--- config.mk ---
export PLATFORM = ihp-sg13g2
export DESIGN_NAME = ctrl_seq
export DESIGN_NICKNAME = d
export VERILOG_FILES = /design/src/rtl/ctrl_seq.sv
export SDC_FILE = /design/constraint.sdc
export NUM_CORES = 1
export LEC_CHECK = 0
export BUFFER_PORTS_ARGS = -buffer_cell sg13g2_buf_1
export CORE_MARGIN = 30
export CORE_UTILIZATION = 56
export DETAILED_ROUTE_END_ITERATION = 8
export PLACE_DENSITY_LB_ADDON = 0.05
export SLEW_MARGIN = 25
export SYNTH_ARGS = -nofsm -noshare
export SYNTH_HDL_FRONTEND = slang
export SYNTH_SLANG_ARGS = --single-unit
--- constraint.sdc ---
create_clock -name CLK -period 2.1 [get_ports CLK]
set_input_delay 0.315 -clock CLK [delete_from_list [all_inputs] [get_ports CLK]]
set_output_delay 0.315 -clock CLK [all_outputs]
set_load 0.005 [all_outputs]
--- src/rtl/ctrl_seq.sv ---
// Multi-cycle control sequencer: fetches 16-bit instructions, decodes them into the
// datapath control word and constant operand, and sequences the PC including branches.
module ctrl_seq #(
  parameter logic [15:0] RESET_PC      = 16'h0000,
  parameter int unsigned FETCH_TIMEOUT = 16
) (
  input  logic        CLK,
  input  logic        RESET,
  input  logic [15:0] Iin,
  input  logic        Ivalid,
  input  logic        V,
  input  logic        C,
  input  logic        N,
  input  logic        Z,
  output logic        Ireq,
  output logic [15:0] PCout,
  output logic [15:0] CTRWRD,
  output logic [15:0] Cin,
  output logic        MW,
  output logic        HALTED,
  output logic        FAULT
);

  localparam int unsigned IW = 16;
  localparam int unsigned CW = (FETCH_TIMEOUT < 2) ? 1 : $clog2(FETCH_TIMEOUT + 1);

  localparam logic [3:0] OP_MOV = 4'h1;
  localparam logic [3:0] OP_ADD = 4'h2;
  localparam logic [3:0] OP_SUB = 4'h3;
  localparam logic [3:0] OP_AND = 4'h4;
  localparam logic [3:0] OP_OR  = 4'h5;
  localparam logic [3:0] OP_XOR = 4'h6;
  localparam logic [3:0] OP_NOT = 4'h7;
  localparam logic [3:0] OP_ADI = 4'h8;
  localparam logic [3:0] OP_LDI = 4'h9;
  localparam logic [3:0] OP_LD  = 4'hA;
  localparam logic [3:0] OP_ST  = 4'hB;
  localparam logic [3:0] OP_BRZ = 4'hC;
  localparam logic [3:0] OP_BRN = 4'hD;
  localparam logic [3:0] OP_JMP = 4'hE;
  localparam logic [3:0] OP_HLT = 4'hF;

  typedef enum logic [2:0] {
    S_FETCH = 3'd0,
    S_EX1   = 3'd1,
    S_EX2   = 3'd2,
    S_HALT  = 3'd3,
    S_FAULT = 3'd4
  } state_t;

  state_t          r_state, w_state_nxt;
  logic [IW-1:0]   r_pc, w_pc_nxt;
  logic [IW-1:0]   r_ir, w_ir_nxt;
  logic [CW-1:0]   r_cnt, w_cnt_nxt, w_cnt_inc;
  logic            r_ireq, w_ireq_nxt;
  logic [IW-1:0]   r_ctrwrd, w_ctrwrd_nxt;
  logic [IW-1:0]   r_cin, w_cin_nxt;
  logic            r_mw, w_mw_nxt;
  logic            r_halted, r_fault;
  logic [IW-1:0]   w_off;
  logic            w_taken;
  logic            w_unused_flags;

  // {DA,AA,BA,MB,FS,MD,RW}; wr_phase is RW for register-writing ops
  function automatic logic [15:0] decode_word(input logic [15:0] ir, input logic wr_phase);
    logic [2:0] dr, sa, sb;
    logic [15:0] w;
    dr = ir[11:9];
    sa = ir[8:6];
    sb = ir[5:3];
    w  = '0;
    case (ir[15:12])
      OP_MOV:  w = {dr,   sa,   3'd0, 1'b0, 4'b0000, 1'b0, wr_phase};
      OP_ADD:  w = {dr,   sa,   sb,   1'b0, 4'b0010, 1'b0, wr_phase};
      OP_SUB:  w = {dr,   sa,   sb,   1'b0, 4'b0101, 1'b0, wr_phase};
      OP_AND:  w = {dr,   sa,   sb,   1'b0, 4'b1000, 1'b0, wr_phase};
      OP_OR:   w = {dr,   sa,   sb,   1'b0, 4'b1001, 1'b0, wr_phase};
      OP_XOR:  w = {dr,   sa,   sb,   1'b0, 4'b1010, 1'b0, wr_phase};
      OP_NOT:  w = {dr,   sa,   3'd0, 1'b0, 4'b1011, 1'b0, wr_phase};
      OP_ADI:  w = {dr,   sa,   3'd0, 1'b1, 4'b0010, 1'b0, wr_phase};
      OP_LDI:  w = {dr,   3'd0, 3'd0, 1'b1, 4'b1100, 1'b0, wr_phase};
      OP_LD:   w = {dr,   sa,   3'd0, 1'b0, 4'b0000, 1'b1, wr_phase};
      OP_ST:   w = {3'd0, sa,   sb,   1'b0, 4'b0000, 1'b0, 1'b0};
      default: w = '0;
    endcase
    return w;
  endfunction

  // V and C are part of the flag bus but no current opcode branches on them
  assign w_unused_flags = V ^ C;

  assign w_off     = {{7{r_ir[8]}}, r_ir[8:0]};
  assign w_cnt_inc = r_cnt + CW'(1);
  assign w_taken   = ((r_ir[15:12] == OP_BRZ) && Z) ||
                     ((r_ir[15:12] == OP_BRN) && N) ||
                      (r_ir[15:12] == OP_JMP);

  always_ff @(posedge CLK) begin
    if (!RESET) begin
      r_state  <= S_FETCH;
      r_pc     <= RESET_PC;
      r_ir     <= '0;
      r_cnt    <= '0;
      r_ireq   <= 1'b1;
      r_ctrwrd <= '0;
      r_cin    <= '0;
      r_mw     <= 1'b0;
      r_halted <= 1'b0;
      r_fault  <= 1'b0;
    end else begin
      r_state  <= w_state_nxt;
      r_pc     <= w_pc_nxt;
      r_ir     <= w_ir_nxt;
      r_cnt    <= w_cnt_nxt;
      r_ireq   <= w_ireq_nxt;
      r_ctrwrd <= w_ctrwrd_nxt;
      r_cin    <= w_cin_nxt;
      r_mw     <= w_mw_nxt;
      r_halted <= r_halted | (w_state_nxt == S_HALT);
      r_fault  <= r_fault  | (w_state_nxt == S_FAULT);
    end
  end

  // Next state, then outputs registered for the state being entered
  always_comb begin
    w_state_nxt  = r_state;
    w_pc_nxt     = r_pc;
    w_ir_nxt     = r_ir;
    w_cnt_nxt    = r_cnt;
    w_ireq_nxt   = 1'b0;
    w_ctrwrd_nxt = '0;
    w_cin_nxt    = '0;
    w_mw_nxt     = 1'b0;

    case (r_state)
      S_FETCH: begin
        if (Ivalid) begin
          w_ir_nxt    = Iin;
          w_pc_nxt    = r_pc + IW'(1);
          w_cnt_nxt   = '0;
          w_state_nxt = S_EX1;
        end else begin
          w_cnt_nxt = w_cnt_inc;
          if ((FETCH_TIMEOUT != 0) && (w_cnt_inc == CW'(FETCH_TIMEOUT))) begin
            w_state_nxt = S_FAULT;
          end
        end
      end
      S_EX1: begin
        if (r_ir[15:12] == OP_HLT) begin
          w_state_nxt = S_HALT;
        end else begin
          w_state_nxt = S_EX2;
          if (w_taken) begin
            w_pc_nxt = r_pc + w_off;
          end
        end
      end
      S_EX2:   w_state_nxt = S_FETCH;
      S_HALT:  w_state_nxt = S_HALT;
      S_FAULT: w_state_nxt = S_FAULT;
      default: w_state_nxt = S_FAULT;
    endcase

    case (w_state_nxt)
      S_FETCH: w_ireq_nxt = 1'b1;
      S_EX1, S_EX2: begin
        w_ctrwrd_nxt = decode_word(w_ir_nxt, w_state_nxt == S_EX2);
        if ((w_ir_nxt[15:12] == OP_ADI) || (w_ir_nxt[15:12] == OP_LDI)) begin
          w_cin_nxt = {10'd0, w_ir_nxt[5:0]};
        end
        w_mw_nxt = (w_state_nxt == S_EX2) && (w_ir_nxt[15:12] == OP_ST);
      end
      default: ;
    endcase
  end

  assign Ireq   = r_ireq;
  assign PCout  = r_pc;
  assign CTRWRD = r_ctrwrd;
  assign Cin    = r_cin;
  assign MW     = r_mw;
  assign HALTED = r_halted;
  assign FAULT  = r_fault;

endmodule

; ---- Yosys cells after proc, flatten, opt, wreduce, memory -nomap -nowiden
; Cells that the tools add are included.
[word_totals]
regBits = 76
latchBits = 0
ramBits = 0
mem_bits_ro = 0
inputBits = 23
out_inout_bits = 52
word_cells = 68
memories = 0
[classes]
n_addsub = 3
mul = 0
div = 0
magnitude_cmp = 0
n_eq_ne = 26
n_shift = 0
muxes = 13
bitwise_logic = 2
n_reduce_logical = 13
[ops]
columns = operator, count
row1 = case mux 16 bit (11 select lines), 1
row2 = two-way mux 16 bit, 5
row3 = equality test 4 bit (second input constant), 8
row4 = case mux 16 bit (2 select lines), 1
row5 = adder 16 x 1 -> 16 bit (second input constant), 1
row6 = adder 16 bit, 1
row7 = equality test 4 x 3 -> 1 bit (second input constant), 4
row8 = equality test 3 x 2 -> 1 bit (second input constant), 4
row9 = case mux 3 bit (4 select lines), 1
row10 = equality test 4 x 2 -> 1 bit (second input constant), 2
row11 = equality test 3 x 1 -> 1 bit (second input constant), 2
row12 = zero test 3 bit, 2
row13 = two-way mux 3 bit, 2
row14 = inequality test 2 bit (second input constant), 3
row15 = adder 5 x 1 -> 5 bit (second input constant), 1
row16 = equality test 5 bit (second input constant), 1
row17 = two-way mux 5 bit, 1
row18 = equality test 4 x 1 -> 1 bit (second input constant), 1
row19 = AND reduction 4 bit, 1
row20 = equality test 3 bit (second input constant), 1
row21 = logical AND 1 bit, 3
row22 = logical OR 1 bit, 3
row23 = AND reduction 3 bit, 1
row24 = two-way mux 1 bit, 2
row25 = other kinds (4), 5

; ---- Longest topological paths before layout
; Gate-level depths: netlist of run 1.
[depth]
depth_word = 8
ltp_mapped = 10
depth_no_buf = 9

; ---- Least setup slack after synthesis of run 1
; No wires, ideal clock.
[synth_timing]
kind = reg2reg
startpoint = register r_state[0]
endpoint = register r_pc[8] (netlist: PCout[8])
arrival_time_ns = 1.591
required_ns = 1.978
setup_slack_ns = 0.387
stages_incl_launch_ff = 10
path_cell_list = dfrbpq_1 nor2b_2 nand4_1 o21ai_1 o21ai_1 a21o_1 nor4_2 nor2_2 mux2_1 mux2_1
[synth_between]
elab_chain_len = 3
word_cells_on_any_way = 8
cone_classes = eq/ne (4) / mux (1) / reduce/logical (3)
[synth_rtl]
columns = item, line
row1 = start: declaration, 51  ; state_t r_state, w_state_nxt;
row2 = start signal: assignment, 111  ; r_state <= w_state_nxt;
row3 = equality test 3 x 1 -> 1 bit or zero test 3 bit (tied branches), 135  ; case (r_state)
row4 = inequality test 2 bit (no source line) or nonzero test 2 bit (tied branches), --
row5 = AND reduction 4 bit (no source line), --
row6 = end signal: assignment, 112  ; r_pc <= w_pc_nxt;
row7 = end: declaration, 52  ; logic [IW-1:0] r_pc, w_pc_nxt;
; Several ways; a longest one is shown, not always the timed one.
; A chain may end at the register's enable or synchronous reset.

; ---- Final worst setup path of run 1
[layout_timing]
startpoint = register r_state[0]
endpoint = register r_pc[11] (netlist: PCout[11])
; The elaborated chain is that of the path after synthesis.

==> results of run 1 <==
==> power breakdown <==
part / switching, µW / internal (µW)
clock: 370 / 593
combinational: 134 / 91.1
sequential: 26.1 / 1750
==> worst max-delay path: stages (launching register included) <==
cell and delay (ns):
dfrbpq_1 0.24, nor2b_2 0.20, nand2_2 0.17, a221oi_1 0.24, o21ai_1 0.14, a21o_1 0.20
nor4_2 0.20, buf_1 0.15, o21ai_1 0.09, a21o_1 0.12, a21oi_1 0.08
==> logic make-up (layout without fill, tap and decap cells) <==
group,count (synthesis),after routing,share of synthesized area (%)
compound gates,75,75,11.4
xor+xnor,11,11,2.41
buf+inv,40,135,4.08
flops,66,66,48.8
mux,24,24,6.58
other cells,2,76,0.219
simple gates,192,192,26.5
==> cells in the final DEF (no fill, tap or decap) <==
master and n:
or2_1 8, nand2_2 2, or3_1 4, nand2_1 23
mux2_1 24, nor3_1 16, nor2_2 2, o21ai_1 25
and4_1 3, tielo 10, or4_1 4, nor4_2 1
nor4_1 3, a21o_1 10, and2_1 26, a22oi_1 2
nand2b_1 5, nand2b_2 1, a221oi_1 6, buf_8 16
nor2_1 45, nand3_1 15, nor2b_1 17, xor2_1 4
nor2b_2 1, xnor2_1 7, and3_1 5, nand4_1 7
tiehi 66, buf_4 1, inv_1 29, a21oi_1 32
buf_1 89, dfrbpq_1 66, nor3_2 1, nand3b_1 3
==> final cells by class <==
cell class                      instances  area (µm²)  area share, %
Inverter                               15        81.6           1.01
Clock inverter                         14        76.2          0.943
Multi-Input combinational cell        302        3100           38.4
Clock buffer                           17         392           4.85
Sequential cell                        66        3230           40.0
Timing Repair Buffer                   89         646           7.99
Tie cell                               76         552           6.82
==> metal layers <==
layer | up-vias | global-route usage, % | wire [µm]
Metal1 | 1711 | - | -
Metal2 | 1359 | 17.2 | 7500
Metal3 | 71 | 9.61 | 5480
Metal4 | 0 | 0 | 381
Metal5 | - | 0 | 0
==> how the worst max path moves through the flow <==
| stage | start | to | slack (ns) | cells after the start |
|---|---|---|---|---|
| after floorplan | r_state[0] | PCout[8] | 0.39 | 9 |
| after CTS | r_state[0] | PCout[8] | 0.18 | 9 |
| after global routing | r_state[0] | PCout[11] | 0.007 | 10 |
| after detailed placement | r_state[0] | PCout[8] | 0.19 | 9 |
| after global placement | r_state[2] | PCout[11] | 0.24 | 10 |
| final | r_state[0] | PCout[11] | 0.14 | 10 |
==> flip-flops by register name (all words and copies together), names as in the netlist <==
register	count
CTRWRD	16
FAULT	1
PCout	16
MW	1
Ireq	1
r_ir	16
HALTED	1
Cin	6
r_cnt	5
r_state	3
==> metrics by stage <==
step | std cells | power [µW]
after floorplan | 484 | 1960
after global placement | 546 | 2010
after detailed placement | 546 | 2020
after CTS | 577 | 2990
after global routing | 579 | 3080
final | 579 | 2970
==> repair_timing <==
item	4_1_cts	5_1_grt
endpoints found under the hold margin	0	0
setup buffers	0	2
endpoints found under the setup margin	0	1
==> flow_metrics.tcl, run 1 <==
set metrics [dict create \
    num_io_pins 75 \
    yosys.area.top_type "dfrbpq_1" \
    ys_seq_elements 66 \
    whs_path_depth 2 \
    reg2regPathDepth 10 \
    violations "fanout limit" \
    antenna_found_initial 0 \
    cts_buffers 17 \
    cts_tree "built" \
    grt_pass1_vias 3205 \
    rsz0062_at_grt "no" \
    yosysMostFrequentCell "dfrbpq_1" \
    yosysSeqAreaShare_pct 48.8 \
    peakVddDrop_uv 4010 \
    cts_hold_buf 0 \
    status "finished with violations" \
    die_y_um 169 \
    clock_tree.root_cell "buf_4" \
    hold_slack_ns 0.206 \
    fin_setup_tns_ns 0 \
    overflow 0 \
    die_area_mm2 0.0285 \
    diodes 0 \
    routabilityCongestion 0.513 \
    num-nets-final 590 \
    drv_cap 0 \
    reg2reg_to "PCout[11]" \
    min_path_type "primary input to register" \
    syn_area_mm2 0.00662 \
    syn_area_per_cell_um2 16.1 \
    num_vias 3141 \
    min_period_over_period_pct 93.5 \
    final_hold_viol_count 0 \
    slew_headroom_pct 86.5 \
    area_delta_synth_final_pct 22.1 \
    n_fill_cell 558 \
    core-area_mm2 0.0115 \
    synth_flop_cell "dfrbpq_1" \
    grt_pass1_wl_um 20900 \
    synth_top_area_share_pct 48.8 \
    vias_per_cell 5.42 \
    worstHoldStart "RESET" \
    hpwlAfterDp_um 10600 \
    postRouteAntennaNets 0 \
    taps 0 \
    cp_max_fo 8 \
    fin_util_pct 70.4 \
    drv_fanout 1 \
    cts.path.max_buffers 2 \
    tightest_slew_ns 0.339 \
    clock_sinks 66 \
    insertion_delay_ns 0.33 \
    cp.arrival_ns 2.17 \
    dpl_cell_area_mm2 0.00760 \
    clock.fmax_mhz 509 \
    fp.dieW_um 169 \
    drt_first_pass_iters 4 \
    initial_core_util_pct 57.7 \
    fin_ws_ns 0.136 \
    grt_max_degree 17 \
    drv_slew 0 \
    initialDrtViolationCount 247 \
    fin_crit_ns 1.96 \
    critPathLaunchType "register" \
    cp.required_ns 2.30 \
    rrSetupSlack_ns 0.14 \
    track_usage_pct 6.49 \
    power.density_mw_per_mm2 367 \
    drive_gt1_share_pct 4.32 \
    numPortBuffers 62 \
    timing.rr.start "r_state[0]" \
    rows 28 \
    ys_top_cells_by_count "66 x dfrbpq_1, 45 x nor2_1, 32 x a21oi_1, 26 x and2_1, 25 x o21ai_1" \
    drcViolationCount 0 \
    drt_wl_total_um 13400 \
    fin_worst_skew_ns 0.00552 \
    pre_cts_ws_ns 0.191 \
    h-tree-depth 4 \
    synth_cell_type_count 35 \
    p_leak_uw 0.250 \
    critPathKind "register to register" \
    yosysWarnings 1 \
    setup_viol 0 \
    synth_cells 410 \
    cts_resized 0 \
    synthTopCellsByArea "dfrbpq_1 49%, mux2_1 6.6%, nor2_1 4.9%, a21oi_1 4.4%, and2_1 3.6%" \
    worstSetupEndpointType "register" \
    holdPathEnd "r_ir[6]" \
    path_clk_slew_ns 0.03 \
    final_area_mm2 0.00808 \
    routedWlPerCell_um 23.1 \
]
Note: power is estimated with default switching activity, not from simulation.
==> inputs of run 2 (changes only) <==
--- a/config.mk
+++ b/config.mk
@@ -6,8 +6,10 @@
 export NUM_CORES = 1
 export LEC_CHECK = 0
 export BUFFER_PORTS_ARGS = -buffer_cell sg13g2_buf_1
+export CELL_PAD_IN_SITES_DETAIL_PLACEMENT = 0
+export CELL_PAD_IN_SITES_GLOBAL_PLACEMENT = 1
 export CORE_MARGIN = 30
-export CORE_UTILIZATION = 56
+export CORE_UTILIZATION = 44
 export DETAILED_ROUTE_END_ITERATION = 8
 export PLACE_DENSITY_LB_ADDON = 0.05
 export SLEW_MARGIN = 25
==> flow_metrics.tcl, run 2 (same netlist as run 1, synthesis figures left out) <==
set metrics [dict create \
    insertion_delay_ns 0.33 \
    min_path_type "primary input to register" \
    grt_pass1_vias 3136 \
    final_area_mm2 0.00808 \
    fin_cells 578 \
    cts_buffers 17 \
    num_io_pins 75 \
    rows 32 \
    routedWlPerCell_um 23.3 \
    clock_sinks 66 \
    power_uw 2970 \
    initial_core_util_pct 44.7 \
    cp.arrival_ns 2.10 \
    cp.required_ns 2.31 \
    drt_first_pass_iters 4 \
    tightest_slew_ns 0.338 \
    worstSetupEndpointType "register" \
    drv_fanout 1 \
    routabilityCongestion 0.510 \
    drive_gt1_share_pct 4.33 \
    fin_setup_tns_ns 0 \
    initialDrtViolationCount 105 \
    grt_max_degree 17 \
    core-area_mm2 0.0148 \
    path_clk_slew_ns 0.03 \
    cts_resized 0 \
    dpl_cell_area_mm2 0.00761 \
    rsz0062_at_grt "no" \
    cts_hold_buf 0 \
    cts_setup_buffers 0 \
    num-nets-final 589 \
    critPathLaunchType "register" \
    status "finished with violations" \
    peakVddDrop_uv 4610 \
    taps 0 \
    layout_common_cells "88 x buf_1, 66 x dfrbpq_1, 66 x tiehi, 45 x nor2_1, 32 x a21oi_1" \
    cp_max_fo 8 \
    antenna_found_initial 0 \
    seq_area_mm2 0.00323 \
    die_y_um 183 \
    die_area_mm2 0.0334 \
    numPortBuffers 62 \
    clock.fmax_mhz 529 \
    power.density_mw_per_mm2 368 \
    p_leak_uw 0.445 \
    diodes 0 \
    area_delta_synth_final_pct 22.0 \
    overflow 0 \
    drv_cap 0 \
    fin_worst_skew_ns 0.00642 \
    cts.path.max_buffers 2 \
    final_common_cell "buf_1" \
    num_vias 3069 \
    hpwlAfterDp_um 10700 \
    fin_crit_ns 1.89 \
    postRouteAntennaNets 0 \
    min_period_over_period_pct 90.0 \
    n_fill_cell 886 \
    slew_headroom_pct 86.5 \
    multi_input_area_mm2 0.00310 \
    critPathKind "register to register" \
    drcViolationCount 0 \
    track_usage_pct 5.55 \
    h-tree-depth 4 \
    violations "fanout limit" \
    grt_pass1_wl_um 20900 \
    setup_viol 0 \
    dp.cells 547 \
    drv_slew 0 \
    cts_tree "built" \
    fp.dieW_um 183 \
    drt_wl_total_um 13400 \
    vias_per_cell 5.31 \
    final_hold_viol_count 0 \
    fin_util_pct 54.5 \
    clock_tree.root_cell "buf_4" \
]
==> run 2: path summary, 6_finish.rpt <==
kind | startpoint | end | slack, ns | depth (start not counted)
hold / removal | RESET | r_ir[8] | 0.24 | 2
setup reg to reg | r_state[0] | PCout[8] | 0.21 | 9
hold reg to reg | HALTED | HALTED | 0.28 | 2
setup / recovery | r_state[0] | PCout[8] | 0.21 | 9
==> run 2: metal layers <==
metal | share of wire (%) | routed length, µm | track usage, % | up-vias
Metal5 | 0.015 | 2 | 0 | -
Metal4 | 1.2 | 161 | 0 | 2
Metal3 | 41 | 5550 | 8.58 | 49
Metal2 | 57 | 7730 | 14.3 | 1316
Metal1 | - | - | - | 1702
==> run 2: worst max-delay path, cell delays in order (launching register included) <==
cell	delay, ns
dfrbpq_1	0.25
nor2b_2	0.20
nand2_2	0.18
a221oi_1	0.20
o21ai_1	0.13
a21o_1	0.19
nor4_2	0.18
nor2_2	0.12
mux2_1	0.16
mux2_1	0.16
==> run 2: through the flow <==
stage	worst slack (ns)	hold slack [ns]
after floorplan	0.387	0.269
after global placement	0.224	0.274
after detailed placement	0.207	0.277
after CTS	0.210	0.231
after global routing	0.000526	0.218
final	0.210	0.238
==> run 2: cell type report <==
cell class | instances | share of cell area, %
repair buffers | 88 | 7.91
flip-flops and latches | 66 | 40.0
tie cells | 76 | 6.83
clock inverters | 14 | 0.944
inverters | 15 | 1.01
multi-input cells | 302 | 38.4
clock buffers | 17 | 4.85
==> run 2: power breakdown <==
group / internal (µW) / switching (µW)
Clock: 593 / 374
Sequential: 1750 / 26.8
Combinational: 90.8 / 132
Total: 2440 / 533
==> inputs of run 3 (changes only) <==
--- a/config.mk
+++ b/config.mk
@@ -5,12 +5,12 @@
 export SDC_FILE = /design/constraint.sdc
 export NUM_CORES = 1
 export LEC_CHECK = 0
-export BUFFER_PORTS_ARGS = -buffer_cell sg13g2_buf_1
 export CELL_PAD_IN_SITES_DETAIL_PLACEMENT = 0
 export CELL_PAD_IN_SITES_GLOBAL_PLACEMENT = 1
 export CORE_MARGIN = 30
-export CORE_UTILIZATION = 44
+export CORE_UTILIZATION = 49
 export DETAILED_ROUTE_END_ITERATION = 8
+export DONT_BUFFER_PORTS = 1
 export PLACE_DENSITY_LB_ADDON = 0.05
 export SLEW_MARGIN = 25
 export SYNTH_ARGS = -nofsm -noshare
==> flow_metrics.tcl, run 3 (same netlist as run 1, synthesis figures left out) <==
set metrics [dict create \
    status "finished with violations" \
    violations "fanout limit" \
    cts_buffers 17 \
    min_period_over_period_pct 92.5 \
    path_clk_slew_ns 0.03 \
    peakVddDrop_uv 3670 \
    cp.arrival_ns 2.15 \
    cts_tree "built" \
    rsz0062_at_grt "no" \
    fin_util_pct 58.0 \
    final_hold_viol_count 0 \
    drv_slew 0 \
    routedWlPerCell_um 25.9 \
    core-area_mm2 0.0131 \
    drt_first_pass_iters 5 \
    cp_max_fo 8 \
    power_uw 2970 \
    fp.dieW_um 176 \
    num-nets-final 524 \
    grt_pass1_wl_um 20100 \
    initial_core_util_pct 50.5 \
    critPathKind "register to register" \
    postRouteAntennaNets 0 \
    diodes 0 \
    layout_common_cells "66 x dfrbpq_1, 66 x tiehi, 45 x nor2_1, 32 x a21oi_1, 29 x inv_1" \
    cts_setup_buffers 0 \
    num_io_pins 75 \
    drive_gt1_share_pct 5.26 \
    drv_cap 0 \
    die_area_mm2 0.0311 \
    drv_fanout 1 \
    fin_worst_skew_ns 0.00372 \
    area_delta_synth_final_pct 14.9 \
    numPortBuffers 0 \
    min_path_type "primary input to register" \
    drt_wl_total_um 13300 \
    critPathLaunchType "register" \
    routabilityCongestion 0.519 \
    worstSetupEndpointType "register" \
    track_usage_pct 5.86 \
    pre_cts_ws_ns 0.207 \
    h-tree-depth 4 \
    critPathSlowestCell "dfrbpq_1" \
    grt_pass1_vias 2945 \
    cts_resized 0 \
    taps 0 \
    cts.path.max_buffers 2 \
    p_leak_uw 0.373 \
    setup_viol 0 \
    antenna_found_initial 0 \
    hpwlAfterDp_um 10200 \
    drcViolationCount 0 \
    tightest_slew_ns 0.293 \
    clock_sinks 66 \
    cp.required_ns 2.31 \
    fin_setup_tns_ns 0 \
    clock.fmax_mhz 515 \
    slowest_delay_ns 0.25 \
    fin_crit_ns 1.94 \
    grt_max_degree 26 \
    vias_per_cell 5.67 \
    cts_hold_buf 0 \
    rows 30 \
    initialDrtViolationCount 153 \
    insertion_delay_ns 0.34 \
    path_cells "nor2b_2 > nand2_2 > a221oi_1 > o21ai_1 > a21o_1 > nor4_2 > buf_1 > o21ai_1 > a21o_1 > a21oi_1" \
    clock_tree.root_cell "buf_4" \
    power.density_mw_per_mm2 390 \
    fin_ws_ns 0.157 \
    overflow 0 \
    die_y_um 176 \
    slew_headroom_pct 88.3 \
    num_vias 2909 \
]
run 3: path summary, 6_finish.rpt:
check / endpoint / slack, ns / from / depth (start not counted)
min reg2reg: FAULT / 0.31 / FAULT / 2
min: Ireq / 0.04 / RESET / 1
max: PCout[11] / 0.16 / r_state[0] / 10
max reg2reg: PCout[11] / 0.16 / r_state[0] / 10
run 3: metrics by stage:
| step | instances | instance area, µm² | hold slack (ns) |
|---|---|---|---|
| floorplan | 484 | 7160 | 0.269 |
| global placement | 482 | 7140 | 0.307 |
| detailed placement | 482 | 7140 | 0.306 |
| CTS | 513 | 7610 | 0.0541 |
| global route | 513 | 7610 | 0.0525 |
| finish | 513 | 7610 | 0.0442 |
run 3: where the power goes:
part           internal (µW)  switching (µW)
Sequential              1750            31.7
Clock                    594             389
Combinational           79.4             118
Total                   2430             538
run 3: worst max-delay path: cells and delay by family, from the launching register on:
| kind | cells | cell delay, ns |
|---|---|---|
| buffers and inverters | 1 | 0.16 |
| DFF | 1 | 0.25 |
| AOI/OAI and AO/OA | 6 | 0.84 |
| and+or+nand+nor | 3 | 0.57 |
run 3: final cells by class:
class | instances | area, µm²
clock inverters | 14 | 76.2
inverters | 15 | 81.6
fillers | 724 | 5510
repair buffers | 23 | 171
tie cells | 76 | 552
multi-input cells | 302 | 3100
clock buffers | 17 | 392
flip-flops and latches | 66 | 3230
run 3: routing by layer:
layer / wire (µm) / part of all wire, % / global-route usage [%] / vias to the layer above
Metal1: - / - / - / 1573
Metal2: 7380 / 56 / 15.0 / 1280
Metal3: 5670 / 43 / 9.04 / 56
Metal4: 247 / 1.9 / 0.0575 / 0
Metal5: 0 / 0 / 0 / -
